## src/rtl/core_pkg.sv

```systemverilog
// Shared definitions for the forwarding/hazard scoreboard.
// Holds the register address width, the EX forward select encodings
// and the per-stage scoreboard slot record.
package core_pkg;

    localparam int REG_AW = 5;

    // EX operand forward selects: the value is the slot index it reads from
    localparam int FWD_RF  = 0;
    localparam int FWD_MEM = 1;
    localparam int FWD_WB  = 2;

    typedef struct packed {
        logic              valid;
        logic              reg_write;
        logic              is_load;
        logic [REG_AW-1:0] rd;
    } sb_entry_t;

endpackage

```

## src/rtl/fwd_match.sv

```systemverilog
// Producer search for one source register across all scoreboard slots.
// Ports:
//   slots     in   scoreboard contents, slot0=EX .. slot DEPTH-1=WB
//   src       in   source register being looked up
//   used      in   source is actually read by the instruction
//   branch    in   instruction compares its operands in ID
//   sel       out  youngest producing slot at index >= 1, 0 if none
//   sel_ready out  that producer can forward now (1 when there is none)
//   hazard    out  instruction holding this source must stall in ID
//   mem_fwd   out  MEM slot produces src and its value is ready
module fwd_match
    import core_pkg::*;
#(
    parameter int DEPTH    = 3,
    parameter int LOAD_LAT = 1,
    parameter int SELW     = 2
) (
    input  sb_entry_t [DEPTH-1:0] slots,
    input  logic [REG_AW-1:0]     src,
    input  logic                  used,
    input  logic                  branch,
    output logic [SELW-1:0]       sel,
    output logic                  sel_ready,
    output logic                  hazard,
    output logic                  mem_fwd
);

    logic [DEPTH-1:0] prod;
    logic             early_load;

    // A load result only becomes forwardable LOAD_LAT stages after EX
    function automatic logic rdy(input sb_entry_t e, input int j);
        return ~e.is_load | (j >= 1 + LOAD_LAT);
    endfunction

    always_comb begin
        for (int j = 0; j < DEPTH; j++) begin
            prod[j] = slots[j].valid & slots[j].reg_write
                    & (slots[j].rd == src) & (src != '0);
        end
    end

    // Scan oldest to youngest so the youngest producer overrides
    always_comb begin
        sel       = SELW'(FWD_RF);
        sel_ready = 1'b1;
        for (int j = DEPTH - 1; j >= 1; j--) begin
            if (used && prod[j]) begin
                sel       = SELW'(j);
                sel_ready = rdy(slots[j], j);
            end
        end
    end

    always_comb begin
        early_load = 1'b0;
        for (int j = 1; j <= LOAD_LAT && j < DEPTH; j++) begin
            early_load = early_load | (prod[j] & slots[j].is_load);
        end
        hazard = used & ((prod[0] & slots[0].is_load)
                       | (branch & prod[0])
                       | (branch & early_load));
    end

    assign mem_fwd = used & prod[FWD_MEM]
                   & rdy(slots[FWD_MEM], FWD_MEM);

endmodule

```

## src/rtl/fwd_scoreboard.sv

```systemverilog
// Forwarding and hazard unit: tracks in-flight writers in a shift scoreboard.
// Ports:
//   clk, rst                         clock, async active-high reset
//   id_valid/rd/reg_write/is_load    ID instruction description
//   id_is_branch                     ID compares operands (beq/bne)
//   id_rs, id_rs_used                ID sources, operand k at [k*REG_AW +: REG_AW]
//   flush_i                          discard the ID instruction
//   stall_o                          hold PC and IF/ID, bubble into EX
//   fwd_ex_sel                       per EX operand slot select (0 = regfile)
//   fwd_id                           per ID branch operand take MEM ALU result
//   stall_cnt                        saturating count of stall cycles
module fwd_scoreboard #(
    parameter int REG_AW   = 5,
    parameter int NSRC     = 2,
    parameter int DEPTH    = 3,
    parameter int LOAD_LAT = 1,
    parameter int CNT_W    = 16
) (
    input  logic                   clk,
    input  logic                   rst,
    input  logic                   id_valid,
    input  logic [REG_AW-1:0]      id_rd,
    input  logic                   id_reg_write,
    input  logic                   id_is_load,
    input  logic                   id_is_branch,
    input  logic [NSRC*REG_AW-1:0] id_rs,
    input  logic [NSRC-1:0]        id_rs_used,
    input  logic                   flush_i,
    output logic                   stall_o,
    output logic [NSRC*$clog2(DEPTH+1)-1:0] fwd_ex_sel,
    output logic [NSRC-1:0]        fwd_id,
    output logic [CNT_W-1:0]       stall_cnt
);

    import core_pkg::*;

    localparam int SELW = $clog2(DEPTH + 1);

    sb_entry_t [DEPTH-1:0]         slots;
    logic [NSRC-1:0][REG_AW-1:0]   ex_rs;
    logic [NSRC-1:0]               ex_rs_used;

    logic [NSRC-1:0][SELW-1:0]     ex_sel;
    logic [NSRC-1:0]               ex_rdy;
    logic [NSRC-1:0]               ex_haz;
    logic [NSRC-1:0]               ex_mem;
    logic [NSRC-1:0][SELW-1:0]     id_sel;
    logic [NSRC-1:0]               id_rdy;
    logic [NSRC-1:0]               id_haz;
    logic [NSRC-1:0]               id_mem;
    logic                          admit;
    logic                          unused_match;

    for (genvar k = 0; k < NSRC; k++) begin : g_src
        // EX operand lookup for the instruction sitting in slot0
        fwd_match #(
            .DEPTH    (DEPTH),
            .LOAD_LAT (LOAD_LAT),
            .SELW     (SELW)
        ) u_ex (
            .slots     (slots),
            .src       (ex_rs[k]),
            .used      (slots[0].valid & ex_rs_used[k]),
            .branch    (1'b0),
            .sel       (ex_sel[k]),
            .sel_ready (ex_rdy[k]),
            .hazard    (ex_haz[k]),
            .mem_fwd   (ex_mem[k])
        );

        // ID operand lookup: hazards and branch-compare forwarding
        fwd_match #(
            .DEPTH    (DEPTH),
            .LOAD_LAT (LOAD_LAT),
            .SELW     (SELW)
        ) u_id (
            .slots     (slots),
            .src       (id_rs[k*REG_AW +: REG_AW]),
            .used      (id_rs_used[k]),
            .branch    (id_is_branch),
            .sel       (id_sel[k]),
            .sel_ready (id_rdy[k]),
            .hazard    (id_haz[k]),
            .mem_fwd   (id_mem[k])
        );

        // An unready producer is never forwarded; fall back to the regfile
        assign fwd_ex_sel[k*SELW +: SELW] =
            ex_rdy[k] ? ex_sel[k] : SELW'(FWD_RF);
    end

    assign unused_match = ^{ex_haz, ex_mem, id_sel, id_rdy};

    // Flush wins over any hazard
    assign stall_o = id_valid & ~flush_i & (|id_haz);
    assign fwd_id  = {NSRC{id_valid & id_is_branch}} & id_mem;
    assign admit   = id_valid & ~stall_o & ~flush_i;

    always_ff @(posedge clk or posedge rst) begin
        if (rst) begin
            slots      <= '0;
            ex_rs      <= '0;
            ex_rs_used <= '0;
            stall_cnt  <= '0;
        end else begin
            for (int j = 1; j < DEPTH; j++) begin
                slots[j] <= slots[j-1];
            end
            if (admit) begin
                slots[0] <= '{valid:     1'b1,
                              reg_write: id_reg_write,
                              is_load:   id_is_load,
                              rd:        id_rd};
                ex_rs      <= id_rs;
                ex_rs_used <= id_rs_used;
            end else begin
                slots[0]   <= '0;
                ex_rs_used <= '0;
            end
            if (stall_o && stall_cnt != '1) begin
                stall_cnt <= stall_cnt + CNT_W'(1);
            end
        end
    end

    // A correct stall never lets a not-yet-ready load reach the EX select
    always @(posedge clk) begin
        if (!rst) begin
            for (int k = 0; k < NSRC; k++) begin
                assert (!(slots[0].valid && ex_rs_used[k] && !ex_rdy[k]))
                    else $error("EX operand %0d needs an unready load", k);
            end
        end
    end

endmodule
```

## config.mk

```make
export PLATFORM = ihp-sg13g2
export DESIGN_NAME = fwd_scoreboard
export DESIGN_NICKNAME = d
export VERILOG_FILES = /design/src/rtl/core_pkg.sv /design/src/rtl/fwd_match.sv /design/src/rtl/fwd_scoreboard.sv
export SDC_FILE = /design/constraint.sdc
export NUM_CORES = 1
export LEC_CHECK = 0
export ABC_AREA = 0
export BUFFER_PORTS_ARGS = -buffer_cell sg13g2_buf_2
export CORE_AREA = 25 25 90 156
export CTS_CLUSTER_DIAMETER = 30
export DETAILED_ROUTE_END_ITERATION = 7
export DIE_AREA = 0 0 115 181
export PLACE_DENSITY = 0.83
export SYNTH_ARGS = -nofsm -noshare
export SYNTH_HDL_FRONTEND = slang
export SYNTH_SLANG_ARGS = --single-unit
```

## constraint.sdc

```tcl
create_clock -name clk -period 1.5 [get_ports clk]
set_input_delay 0.15 -clock clk [delete_from_list [all_inputs] [get_ports clk]]
set_output_delay 0.15 -clock clk [all_outputs]
set_load 0.1 [all_outputs]
```

## ihp-sg13g2_excerpts/config.mk

```make
# Some lines of ihp-sg13g2/config.mk
# A value set with ?= is a default, which the design's own settings replace.
export DONT_USE_CELLS += \
sg13g2_lgcp_1 \
sg13g2_sighold \
sg13g2_slgcp_1 \
sg13g2_dfrbp_2
export IO_PLACER_V ?= Metal2
export IO_PLACER_H ?= Metal3
export CORE_MARGIN ?= 17.5
export PLACE_DENSITY ?= 0.65
export MIN_ROUTING_LAYER    ?= Metal2
export MAX_ROUTING_LAYER    ?= Metal5
```

## ihp-sg13g2_excerpts/tech.lef

```lef
# Some lines of ihp-sg13g2/lef/sg13g2_tech.lef
LAYER Metal1
  TYPE ROUTING ;
  DIRECTION HORIZONTAL ;
  PITCH 0.42 ;
  WIDTH 0.16 ;
END Metal1
LAYER Metal2
  TYPE ROUTING ;
  DIRECTION VERTICAL ;
  PITCH 0.48 ;
  WIDTH 0.20 ;
END Metal2
LAYER Metal3
  TYPE ROUTING ;
  DIRECTION HORIZONTAL ;
  PITCH 0.42 ;
  WIDTH 0.20 ;
END Metal3
LAYER Metal4
  TYPE ROUTING ;
  DIRECTION VERTICAL ;
  PITCH 0.48 ;
  WIDTH 0.20 ;
END Metal4
LAYER Metal5
  TYPE ROUTING ;
  DIRECTION HORIZONTAL ;
  PITCH 0.42 ;
  WIDTH 0.20 ;
END Metal5
# Some lines of ihp-sg13g2/lef/sg13g2_stdcell.lef
SITE CoreSite
  CLASS CORE ;
  SIZE 0.48 BY 3.78 ;
END CoreSite
```

## ihp-sg13g2_excerpts/setRC.tcl

```tcl
# Some lines of ihp-sg13g2/setRC.tcl
# Resistance in kohm and capacitance in pF, per um of wire. Final timing uses extracted values instead.
set_layer_rc -layer Metal2 -resistance 2.53519E-03 -capacitance 1.69121E-04
set_layer_rc -layer Metal3 -resistance 1.54329E-03 -capacitance 1.82832E-04
set_layer_rc -layer Metal4 -resistance 6.31424E-04 -capacitance 1.66454E-04
set_layer_rc -layer Metal5 -resistance 6.84051E-04 -capacitance 8.57431E-05
set_wire_rc -signal -resistance 2.07259E-03 -capacitance 1.73072E-04
set_wire_rc -clock -resistance 2.48603E-03 -capacitance 1.44812E-04
```

## ihp-sg13g2_excerpts/cells.lib

```liberty
/* An excerpt, not the whole library; the values are those that the flow read. Cells: for some kinds
   of gate, the type with the most instances after synthesis (run 1). It also covers part of the
   worst setup path after synthesis (run 1). Delay tables are given for some arcs of that path, cut
   to the rows and columns near its slews and loads. Of an arc's conditions, only those that set its
   delay on the path are kept. Everything else is left out. */
/* ihp-sg13g2/lib/sg13g2_stdcell_typ_1p20V_25C.lib */
library (sg13g2_stdcell_typ_1p20V_25C) {
  delay_model : table_lookup;
  capacitive_load_unit (1,pf);
  leakage_power_unit : "1pW";
  time_unit : "1ns";
  voltage_unit : "1V";
  nom_temperature : 25;
  nom_voltage : 1.2;
  operating_conditions (sg13g2_stdcell_typ_1p20V_25C) {
    process : 1;
    temperature : 25;
    voltage : 1.2;
  }
  lu_table_template (TIMING_DELAY_7x7ds1) {
    variable_1 : input_net_transition;
    variable_2 : total_output_net_capacitance;
  }
  cell (sg13g2_and2_1) {
    area : 9.072;
    cell_leakage_power : 137.61;
    pin (X) {
      direction : "output";
      function : "(A*B)";
      max_capacitance : 0.3;
    }
    pin (A) {
      direction : "input";
      capacitance : 0.00254256;
      rise_capacitance : 0.00254437;
      fall_capacitance : 0.00254074;
    }
    pin (B) {
      direction : "input";
      capacitance : 0.00253612;
      rise_capacitance : 0.0025895;
      fall_capacitance : 0.00248274;
    }
  }
  cell (sg13g2_dfrbpq_1) {
    area : 48.9888;
    cell_leakage_power : 510.516;
    pin (Q) {
      direction : "output";
      function : "IQ";
      max_capacitance : 0.3;
      timing () {
        related_pin : "CLK";
        timing_sense : non_unate;
        timing_type : rising_edge;
        cell_rise (TIMING_DELAY_7x7ds1) {
          index_1 ("0.0186, 0.0966, 0.174");
          index_2 ("0.0234, 0.039, 0.0648");
          values ( \
            "0.221556, 0.264872, 0.336742", \
            "0.259702, 0.303134, 0.374646", \
            "0.28525, 0.328671, 0.400172" \
          );
        }
      }
    }
    pin (CLK) {
      direction : "input";
      capacitance : 0.00276968;
      rise_capacitance : 0.00296935;
      fall_capacitance : 0.00253673;
    }
    pin (D) {
      direction : "input";
      capacitance : 0.00141962;
      rise_capacitance : 0.00140953;
      fall_capacitance : 0.00142972;
    }
    pin (RESET_B) {
      direction : "input";
      capacitance : 0.00508666;
      rise_capacitance : 0.00509659;
      fall_capacitance : 0.00507838;
    }
    ff (IQ,IQN) {
      clear : "RESET_B'";
      clocked_on : "CLK";
      next_state : "D";
    }
  }
  cell (sg13g2_mux2_1) {
    area : 18.144;
    cell_leakage_power : 246.339;
    pin (X) {
      direction : "output";
      function : "(!S*A0)+(S*A1)";
      max_capacitance : 0.3;
    }
    pin (A0) {
      direction : "input";
      capacitance : 0.00278055;
      rise_capacitance : 0.00282301;
      fall_capacitance : 0.00273808;
    }
    pin (A1) {
      direction : "input";
      capacitance : 0.00288461;
      rise_capacitance : 0.0029269;
      fall_capacitance : 0.00284232;
    }
    pin (S) {
      direction : "input";
      capacitance : 0.00505031;
      rise_capacitance : 0.00509659;
      fall_capacitance : 0.00500403;
    }
  }
  cell (sg13g2_nand4_1) {
    area : 10.8864;
    cell_leakage_power : 91.5718;
    pin (Y) {
      direction : "output";
      function : "!(A*B*C*D)";
      max_capacitance : 0.3;
      timing () {
        related_pin : "D";
        timing_sense : negative_unate;
        timing_type : combinational;
        cell_fall (TIMING_DELAY_7x7ds1) {
          index_1 ("0.0186, 0.0966");
          index_2 ("0.001, 0.0234");
          values ( \
            "0.0829563, 0.26089", \
            "0.108794, 0.289985" \
          );
        }
      }
    }
    pin (A) {
      direction : "input";
      capacitance : 0.00287103;
      rise_capacitance : 0.00290247;
      fall_capacitance : 0.00283958;
    }
    pin (B) {
      direction : "input";
      capacitance : 0.00301034;
      rise_capacitance : 0.00310698;
      fall_capacitance : 0.00291369;
    }
    pin (C) {
      direction : "input";
      capacitance : 0.00302907;
      rise_capacitance : 0.00313842;
      fall_capacitance : 0.00291972;
    }
    pin (D) {
      direction : "input";
      capacitance : 0.00299934;
      rise_capacitance : 0.00312127;
      fall_capacitance : 0.00287742;
    }
  }
  cell (sg13g2_nor4_1) {
    area : 10.8864;
    pin (Y) {
      direction : "output";
      function : "!(A+B+C+D)";
      max_capacitance : 0.3;
      timing () {
        related_pin : "B";
        timing_sense : negative_unate;
        timing_type : combinational;
        cell_rise (TIMING_DELAY_7x7ds1) {
          index_1 ("0.0966, 0.174");
          index_2 ("0.039, 0.0648, 0.108");
          values ( \
            "0.587948, 0.891238, 1.39861", \
            "0.609337, 0.912966, 1.42021" \
          );
        }
      }
    }
    pin (A) {
      direction : "input";
      capacitance : 0.00298675;
      rise_capacitance : 0.0029524;
      fall_capacitance : 0.00302109;
    }
    pin (B) {
      direction : "input";
      capacitance : 0.003003;
      rise_capacitance : 0.00299387;
      fall_capacitance : 0.00301212;
    }
    pin (C) {
      direction : "input";
      capacitance : 0.00297233;
      rise_capacitance : 0.00298617;
      fall_capacitance : 0.00295848;
    }
    pin (D) {
      direction : "input";
      capacitance : 0.00283259;
      rise_capacitance : 0.00292446;
      fall_capacitance : 0.00274073;
    }
  }
  cell (sg13g2_xnor2_1) {
    area : 14.5152;
    cell_leakage_power : 194.767;
    pin (Y) {
      direction : "output";
      function : "!(A^B)";
      max_capacitance : 0.3;
      timing () {
        related_pin : "A";
        timing_sense : positive_unate;
        timing_type : combinational;
        when : "B";
        cell_rise (TIMING_DELAY_7x7ds1) {
          index_1 ("0.0186, 0.0966, 0.174");
          index_2 ("0.001, 0.0234");
          values ( \
            "0.0729248, 0.140903", \
            "0.10391, 0.172873", \
            "0.125105, 0.195179" \
          );
        }
      }
    }
    pin (A) {
      direction : "input";
      capacitance : 0.00562179;
      rise_capacitance : 0.00565498;
      fall_capacitance : 0.0055886;
    }
    pin (B) {
      direction : "input";
      capacitance : 0.00508831;
      rise_capacitance : 0.00510961;
      fall_capacitance : 0.00506701;
    }
  }
}
```

Use of the excerpt's cells after synthesis (run 1)
Instances and area
  dfrbpq_1: count 51, total area 2498.4 um^2
  xnor2_1: count 39, total area 566.1 um^2
  nand4_1: count 14, total area 152.4 um^2
  and2_1: count 14, total area 127.0 um^2
  mux2_1: count 12, total area 217.7 um^2
  nor4_1: count 8, total area 87.1 um^2
  types not in the excerpt (20): count 73, total area 778.4 um^2
  all cells: count 211, total area 4427.1 um^2

Worst setup path after synthesis (run 1), arc by arc
OpenSTA, ideal clock, no wires.
Start of the path
  path type: register -> output
  launch clock arrival: 0.0000 ns
Arcs
  dfrbpq_1: pins CLK->Q, edge in and out rise->rise, input transition 0.0000 ns, load capacitance 0.0242 pF, cell delay 0.2146 ns
  xnor2_1: pins A->Y, edge in and out rise->rise, input transition 0.1063 ns, load capacitance 0.0031 pF, cell delay 0.1131 ns
  nand4_1: pins D->Y, edge in and out rise->fall, input transition 0.0639 ns, load capacitance 0.0060 pF, cell delay 0.1384 ns
  nor4_1: pins B->Y, edge in and out fall->rise, input transition 0.1092 ns, load capacitance 0.1000 pF, cell delay 1.3082 ns
At the end point
  data arrival time: 1.7744 ns
  data required time: 1.3500 ns
  setup slack: -0.4244 ns

==> key figures, run 1 <==
Setup path
  • CP max stage cell: dfrbpq_1
  • CP Capture Type: output pin
  • CP Max Fanout: 3
  • Worst path cell trace: xnor2_1, nand4_1, nor4_2, a21oi_1, a21oi_2, buf_2, buf_16
  • Crit start category: register
  • Worst r2r src: slots[2]
  • Reg-to-reg setup timing slack: 0 ns
  • CP peak stage delay: 0.24 ns
  • Worst setup path class: reg -> out
  • Critical R2R Capture: stall_cnt[10]
  • Depth of the most critical reg-to-reg path: 8
  • Critical Path AT: approximately 1.4 ns
  • CP required: ~1.4 ns

Floorplanning
  • Core footprint: 8270 µm²
  • Full die area: 20800 µm²
  • Top Ports: 47
  • Well Taps: 0
  • Core Rows: 34
  • Initial core utilization: 53.6%
  • Die H: 181 µm
  • Die width: 115 µm

STA
  • Slew Viols, Final: 0
  • Crit share post-route: 102%
  • Post-Route Setup TNS: -0.0249 ns
  • Fin crit period: 1.52 ns
  • Worst slew pin tran: 0.242 ns
  • FMAX: roughly 660 MHz
  • Final Hold Vio Count: 0
  • Clock Skews: 0.0107 ns
  • Worst slew margin: approximately 90%
  • Setup-failing EPs final: 1
  • Final setup margin: -0.0249 ns
  • RSZ-0062 raised after global routing: true
  • Max-fanout violation count: 0

CTS
  • TritonCTS clock tree: built
  • CTS Root Cell: buf_4
  • H-tree depth: 3
  • CTS max path bufs: 2
  • # clock sinks: 51
  • Insertion delay to the later sink of the worst-skew pair: 0.23 ns
  • Clk slew on worst S/H paths: about 0.05 ns
  • TritonCTS Buffers: 9

Job
  • Max-Cap Viols: 0

Logic synthesis
  • Mapped Cells: 211
  • Net Count, Synth: 235
  • Syn_area_per_cell: approximately 21 µm²
  • Post-synth top area cell: dfrbpq_1
  • Number of synthesized register bits: 51
  • Netlist cell types: 26
  • Synth top area cells: dfrbpq_1 56%, xnor2_1 13%, mux2_1 4.9%, xor2_1 4.6%, nand4_1 3.4%
  • Yosys warns: 1
  • Synth top area share: 56.4%
  • Cell Area, Synth: 4430 µm²
  • Seq/Total Area, Yosys: about 56%

Global route
  • Initial antenna violation count: 0
  • Largest net degree at the start of global routing: 9
  • GRT Util Overall: 6.19%
  • First-pass GRT wire length: between 10000 and 15000 µm
  • Vias in the first global route: 1894
  • Global route overflow: 0

Place
  • RePlAce Congestion: 0.480
  • Placement Setup Slack: -0.0817 ns
  • PortBufs: 46
  • HPWL after DPL: roughly 7000 µm

Run status
  • Status: complete, but fails checks
  • Failing checks: setup timing

Drt
  • Via Count: ~1900
  • Residual DRC: 0
  • Vias per cell: approximately 6.1
  • DR WL/cell: between 20 and 30 µm
  • Post-DRT Antenna Nets: 0
  • TritonRoute pass-1 iters: 4
  • Iter 0 DRT Violations: 128
  • Routed wire length: 9010 µm

Min path
  • Worst Hold End: slots[5]
  • Worst hold path class: in -> reg
  • WHS Path Cells: 2
  • Hold Startpoint: id_is_load

Layout
  • Share of cells above drive strength 1: 30.6%
  • Number of diodes: 0
  • Layout net count: 323
  • Core Util, Final: 66.5%
  • Filler cell count: around 410
  • Post-synthesis to final-layout area growth: 24.2%

Pwr
  • Seq pwr share: around 73%
  • Internal: 2.26 mW
  • Clock share of power: 19.9%
  • PD cells: between 400 and 500 nW/µm²
  • P_sw: 0.433 mW
  • Comb pwr share: between 7 and 8%
  • Maximum vdd drop: 3350 µV
  • Switching Fraction: ~16%
  • Leak: 204 nW
synth_stat cells:
master    instances
dfrbpq_1         51
xnor2_1          39
and2_1           14
nand4_1          14
xor2_1           14
mux2_1           12
nand3_1          12
nor4_1            8
nand2b_1          7
nand2_1           6
nor3_1            6
o21ai_1           4
and4_1            3
inv_1             3
nor2b_1           3
and3_1            2
nand3b_1          2
nor2_1            2
or4_1             2
a21oi_1           1
a21oi_2           1
buf_2             1
buf_8             1
nand2_2           1
nor2_2            1
or2_1             1
power groups by stage:
stage	logic, mW	clock network (mW)	registers (mW)
4_1_cts	0.193	0.539	1.96
3_5_place_dp	0.189	0	1.98
5_1_grt	0.222	0.597	1.96
2_1_floorplan	0.129	0	1.96
3_3_place_gp	0.183	0	1.98
6_report	0.203	0.535	1.96
through the flow:
stage	area (µm²)	power (mW)	instances	hold slack, ns
detailed placement	5130	2.17	278	0.202
global route	5500	2.78	304	0.0354
global placement	5130	2.16	278	0.207
CTS	5350	2.69	297	0.0541
floorplan	4500	2.09	211	0.191
finish	5500	2.69	304	0.0663
how the worst max path moves through the flow:
| stage | start | to | slack [ns] | cells past startpoint |
|---|---|---|---|---|
| after floorplan | slots[12] | stall_cnt[10] | -0.08 | 7 |
| after global placement | id_rs[8] | ex_rs[7] | -0.03 | 9 |
| after detailed placement | id_rs[8] | ex_rs[9] | -0.08 | 9 |
| after CTS | slots[2] | stall_o | 0.01 | 7 |
| after global routing | slots[2] | stall_o | -0.12 | 7 |
| final | slots[2] | stall_o | -0.02 | 7 |
layout by cell type, fill, tap and decap left out, drive strengths merged:
cell type / count
and4: 3
or2: 1
dfrbpq: 51
o21ai: 4
and3: 2
or4: 2
xor2: 14
buf: 90
inv: 8
nand4: 14
nand3b: 2
nand2: 7
nand2b: 7
nand3: 12
nor2: 3
nor2b: 3
and2: 14
a21oi: 2
nor3: 6
xnor2: 39
mux2: 12
nor4: 8
flip-flops by register name, indices dropped and copies added (netlist names):
name / count
slots: 23
stall_cnt: 16
ex_rs: 10
ex_rs_used: 2
layout make-up:
class                           count  area [µm²]  share of cell area [%]
Sequential cell                    51        2520                    45.9
Multi-Input combinational cell    155        1970                    35.8
Clock inverter                      5        27.2                   0.495
Inverter                            3        16.3                   0.297
Timing Repair Buffer               79         815                    14.8
Clock buffer                       11         145                    2.64
critical path, delay by kind of cell, from the launching register on:
kind	cells	cell delay (ns)
AND/OR/NAND/NOR	2	0.33
AO/OA/AOI/OAI	2	0.24
flip-flops	1	0.24
buffers and inverters	2	0.21
XOR/XNOR	1	0.12
cells by family (layout without fill, tap and decap cells):
kind of cell    Yosys count  in the layout  share of synthesized area, %
compound gates            6              6                          1.35
xor+xnor                 53             53                          17.4
buf+inv                   5             98                          1.11
flops                    51             51                          56.4
mux                      12             12                          4.92
simple gates             84             84                          18.8
routing by layer:
metal   part of all wire, %  vias up  GRT usage [%]  wire (µm)
Metal1                    -      960              -          -
Metal2                   63      832           18.9       5710
Metal3                   31       60           6.65       2750
Metal4                  6.0        0          0.420        542
Metal5                    0        -              0          0
repair_timing:
item                                   4_1_cts  5_1_grt
pin swaps                                    4        8
setup endpoints to repair                    2       12
setup buffers                                3        8
hold buffers                                 0        0
endpoints found under the hold margin        0        0
gates resized for setup                      5       13
Note: power is estimated with default switching activity, not from simulation.
==> run 2, diff against run 1 <==
--- a/config.mk
+++ b/config.mk
@@ -7,11 +7,12 @@
 export LEC_CHECK = 0
 export ABC_AREA = 0
 export BUFFER_PORTS_ARGS = -buffer_cell sg13g2_buf_2
-export CORE_AREA = 25 25 90 156
+export CORE_AREA = 25 25 94 165
 export CTS_CLUSTER_DIAMETER = 30
 export DETAILED_ROUTE_END_ITERATION = 7
-export DIE_AREA = 0 0 115 181
+export DIE_AREA = 0 0 119 190
 export PLACE_DENSITY = 0.83
 export SYNTH_ARGS = -nofsm -noshare
 export SYNTH_HDL_FRONTEND = slang
+export SYNTH_HIERARCHICAL = 1
 export SYNTH_SLANG_ARGS = --single-unit
==> run 2 against run 1 <==
Net effect: combinational power increased by 16%; critical endpoint is now stall_cnt[12]; cell count grew 14%; critical path type is now reg -> reg; the run still ends with setup timing unresolved; register-to-register slack worse by 0.28 ns; largest cell class unchanged.
==> key figures, run 2 <==
CTS
  • # clock sinks: 51 (unchanged)
  • TritonCTS clock tree: built
  • CTS Root Cell: buf_4
  • H-tree depth: 3 (unchanged)
  • TritonCTS Buffers: 9 (unchanged)
  • Clk slew on worst S/H paths: 0.05 ns (about the same)
  • Insertion delay to the later sink of the worst-skew pair: 0.24 ns (about the same)
  • CTS max path bufs: 2 (unchanged)

Drt
  • Post-DRT Antenna Nets: 0 (unchanged)
  • Metal4 routed WL: 566 µm (+4.4%)
  • DR top layer: Metal4
  • Metal3 WL post-DR: 3110 µm (+13%)
  • DR WL/cell: 28.6 µm (-3.5%)
  • Iter 0 DRT Violations: 161 (+26%)
  • DRT Metal2 WL: 6270 µm (+9.7%)
  • TritonRoute pass-1 iters: 4 (unchanged)
  • Residual DRC: 0 (unchanged)
  • Routed wire length: 9950 µm (+10%)
  • Vias per cell: 6.17 (+1.3%)
  • Via Count: 2147 (+16%)

Job
  • Max-Cap Viols: 0 (unchanged)

STA
  • Clock Skews: 0.00874 ns (-0.00193 ns)
  • Max-fanout violation count: 0 (unchanged)
  • Setup-failing EPs final: 33 (+32)
  • FMAX: 562 MHz (-14%)
  • Final setup margin: -0.279 ns (-0.254 ns)
  • Slew Viols, Final: 0 (unchanged)
  • RSZ-0062 raised after global routing: true
  • Worst hold slack: 0.0564 ns (-0.00991 ns)
  • Worst slew margin: 86.6% (-3.8 points)
  • Post-Route Setup TNS: -4.31 ns (-4.29 ns)
  • Final Hold Vio Count: 0 (unchanged)
  • Worst slew pin tran: 0.337 ns (+0.0952 ns)
  • Crit share post-route: 119% (+17 points)
  • Fin crit period: 1.78 ns (+0.254 ns)

Layout
  • Post-synthesis to final-layout area growth: 29.9%
  • Design area: 6010 µm² (+9.3%)
  • Share of cells above drive strength 1: 30.2% (-0.42 points)
  • Largest Register: slots
  • Commonest non-fill, non-tap cell in the layout: buf_2
  • Filler cell count: 461 (+13%)
  • Layout net count: 367 (+14%)
  • Biggest regs: slots (23), stall_cnt (16), ex_rs (10)
  • Max FFs per register: 23 (unchanged)
  • Number of diodes: 0 (unchanged)
  • Most frequent cells in the layout: 49 x buf_2, 44 x dfrbpq_1, 40 x xnor2_1, 39 x buf_1, 21 x and2_1

Place
  • Placement Cell Area: 5470 µm² (+6.7%)
  • RePlAce Congestion: 0.501 (+4.4%)
  • HPWL after DPL: 7850 µm (+9.2%)
  • PortBufs: 46 (unchanged)

Floorplanning
  • Core footprint: 9280 µm² (+12%)
  • Full die area: 22600 µm² (+8.6%)
  • Die width: 119 µm (+3.5%)
  • Core Rows: 36 (+5.9%)
  • Die H: 190 µm (+5.0%)
  • Initial core utilization: 49.9% (-3.7 points)
  • Well Taps: 0 (unchanged)
  • Top Ports: 47 (unchanged)

Logic synthesis
  • Syn_area_per_cell: 20.0 µm² (-4.6%)
  • Mapped Cells: 231 (+9.5%)
  • Yosys warns: 7 (+6)
  • Net Count, Synth: 255 (+8.5%)
  • Cell Area, Synth: 4620 µm² (+4.5%)

Setup path
  • CP Max Fanout: 8 (+5)
  • Critical Path AT: 1.90 ns (+0.53 ns)
  • CP Capture Type: register
  • CP required: 1.62 ns (+0.27 ns)
  • Crit start category: register
  • Worst setup path class: reg -> reg

Pwr
  • Maximum vdd drop: 3510 µV (+4.9%)
  • Leak: 246 nW (+21%)
  • PD cells: 456 nW/µm² (-7.0%)

Global route
  • Largest net degree at the start of global routing: 9 (unchanged)
  • Vias in the first global route: 2037 (+7.6%)
  • Global route overflow: 0 (unchanged)
  • GRT Util Overall: 6.31% (+0.12 points)
  • Initial antenna violation count: 0 (unchanged)
  • First-pass GRT wire length: 14900 µm (+12%)

Run status
  • Status: complete, but fails checks
  • Failing checks: setup timing

Min path
  • Worst hold path class: in -> reg
==> run 2: where the power goes <==
group	total [mW]	internal [mW]	switching (mW)
registers	1.96	1.91	0.0538
logic	0.236	0.132	0.104
clock network	0.543	0.246	0.297
==> run 2: worst paths after layout <==
check,startpoint,cells after the start,slack (ns),end
min in group asynchronous,rst,2,0.21,ex_rs[5]
min reg2reg,slots[5],0,0.22,slots[13]
max,slots[11],11,-0.28,stall_cnt[12]
max reg2reg,slots[11],11,-0.28,stall_cnt[12]
max in group asynchronous,rst,4,0.78,ex_rs[3]
min,id_is_load,2,0.06,slots[5]
==> run 2: repair_timing <==
| item | CTS | global route |
|---|---|---|
| endpoints found under the setup margin | 27 | 43 |
| resized for setup | 13 | 24 |
| endpoints found under the hold margin | 0 | 0 |
| pin swaps | 16 | 14 |
| setup buffers | 12 | 6 |
| hold buffers | 0 | 0 |
==> run 2: metrics by stage <==
stage                     worst slack, ns  util (%)  power, mW  instances
after floorplan                    -0.115         -       2.09        231
after global placement             -0.246      59.0       2.19        316
after detailed placement           -0.249      59.0       2.19        316
after CTS                          -0.241      62.6       2.73        343
after global routing               -0.383      64.8       2.83        348
final                              -0.279      64.8       2.74        348
==> run 2: final cells by class <==
class	count	area, µm²	share of cell area [%]
Clock buffer	11	145	2.42
Multi-Input combinational cell	170	2130	35.4
Timing Repair Buffer	103	1150	19.2
Inverter	8	43.5	0.725
Clock inverter	5	27.2	0.453
Sequential cell	51	2510	41.8
==> run 2: worst max-delay path, stage by stage (launching register included) <==
cell,delay (ns)
dfrbpq_2,0.21
xnor2_1,0.10
nand4_1,0.18
buf_2,0.13
or4_2,0.20
o21ai_1,0.14
nor2_2,0.06
buf_1,0.10
nor4_2,0.14
buf_8,0.13
nand4_1,0.14
xnor2_1,0.12
==> run 2: routing by layer <==
layer	vias to the layer above	track usage [%]
Metal4	0	0
Metal3	100	6.60
Metal5	-	0
Metal2	961	20.3
Metal1	1086	-
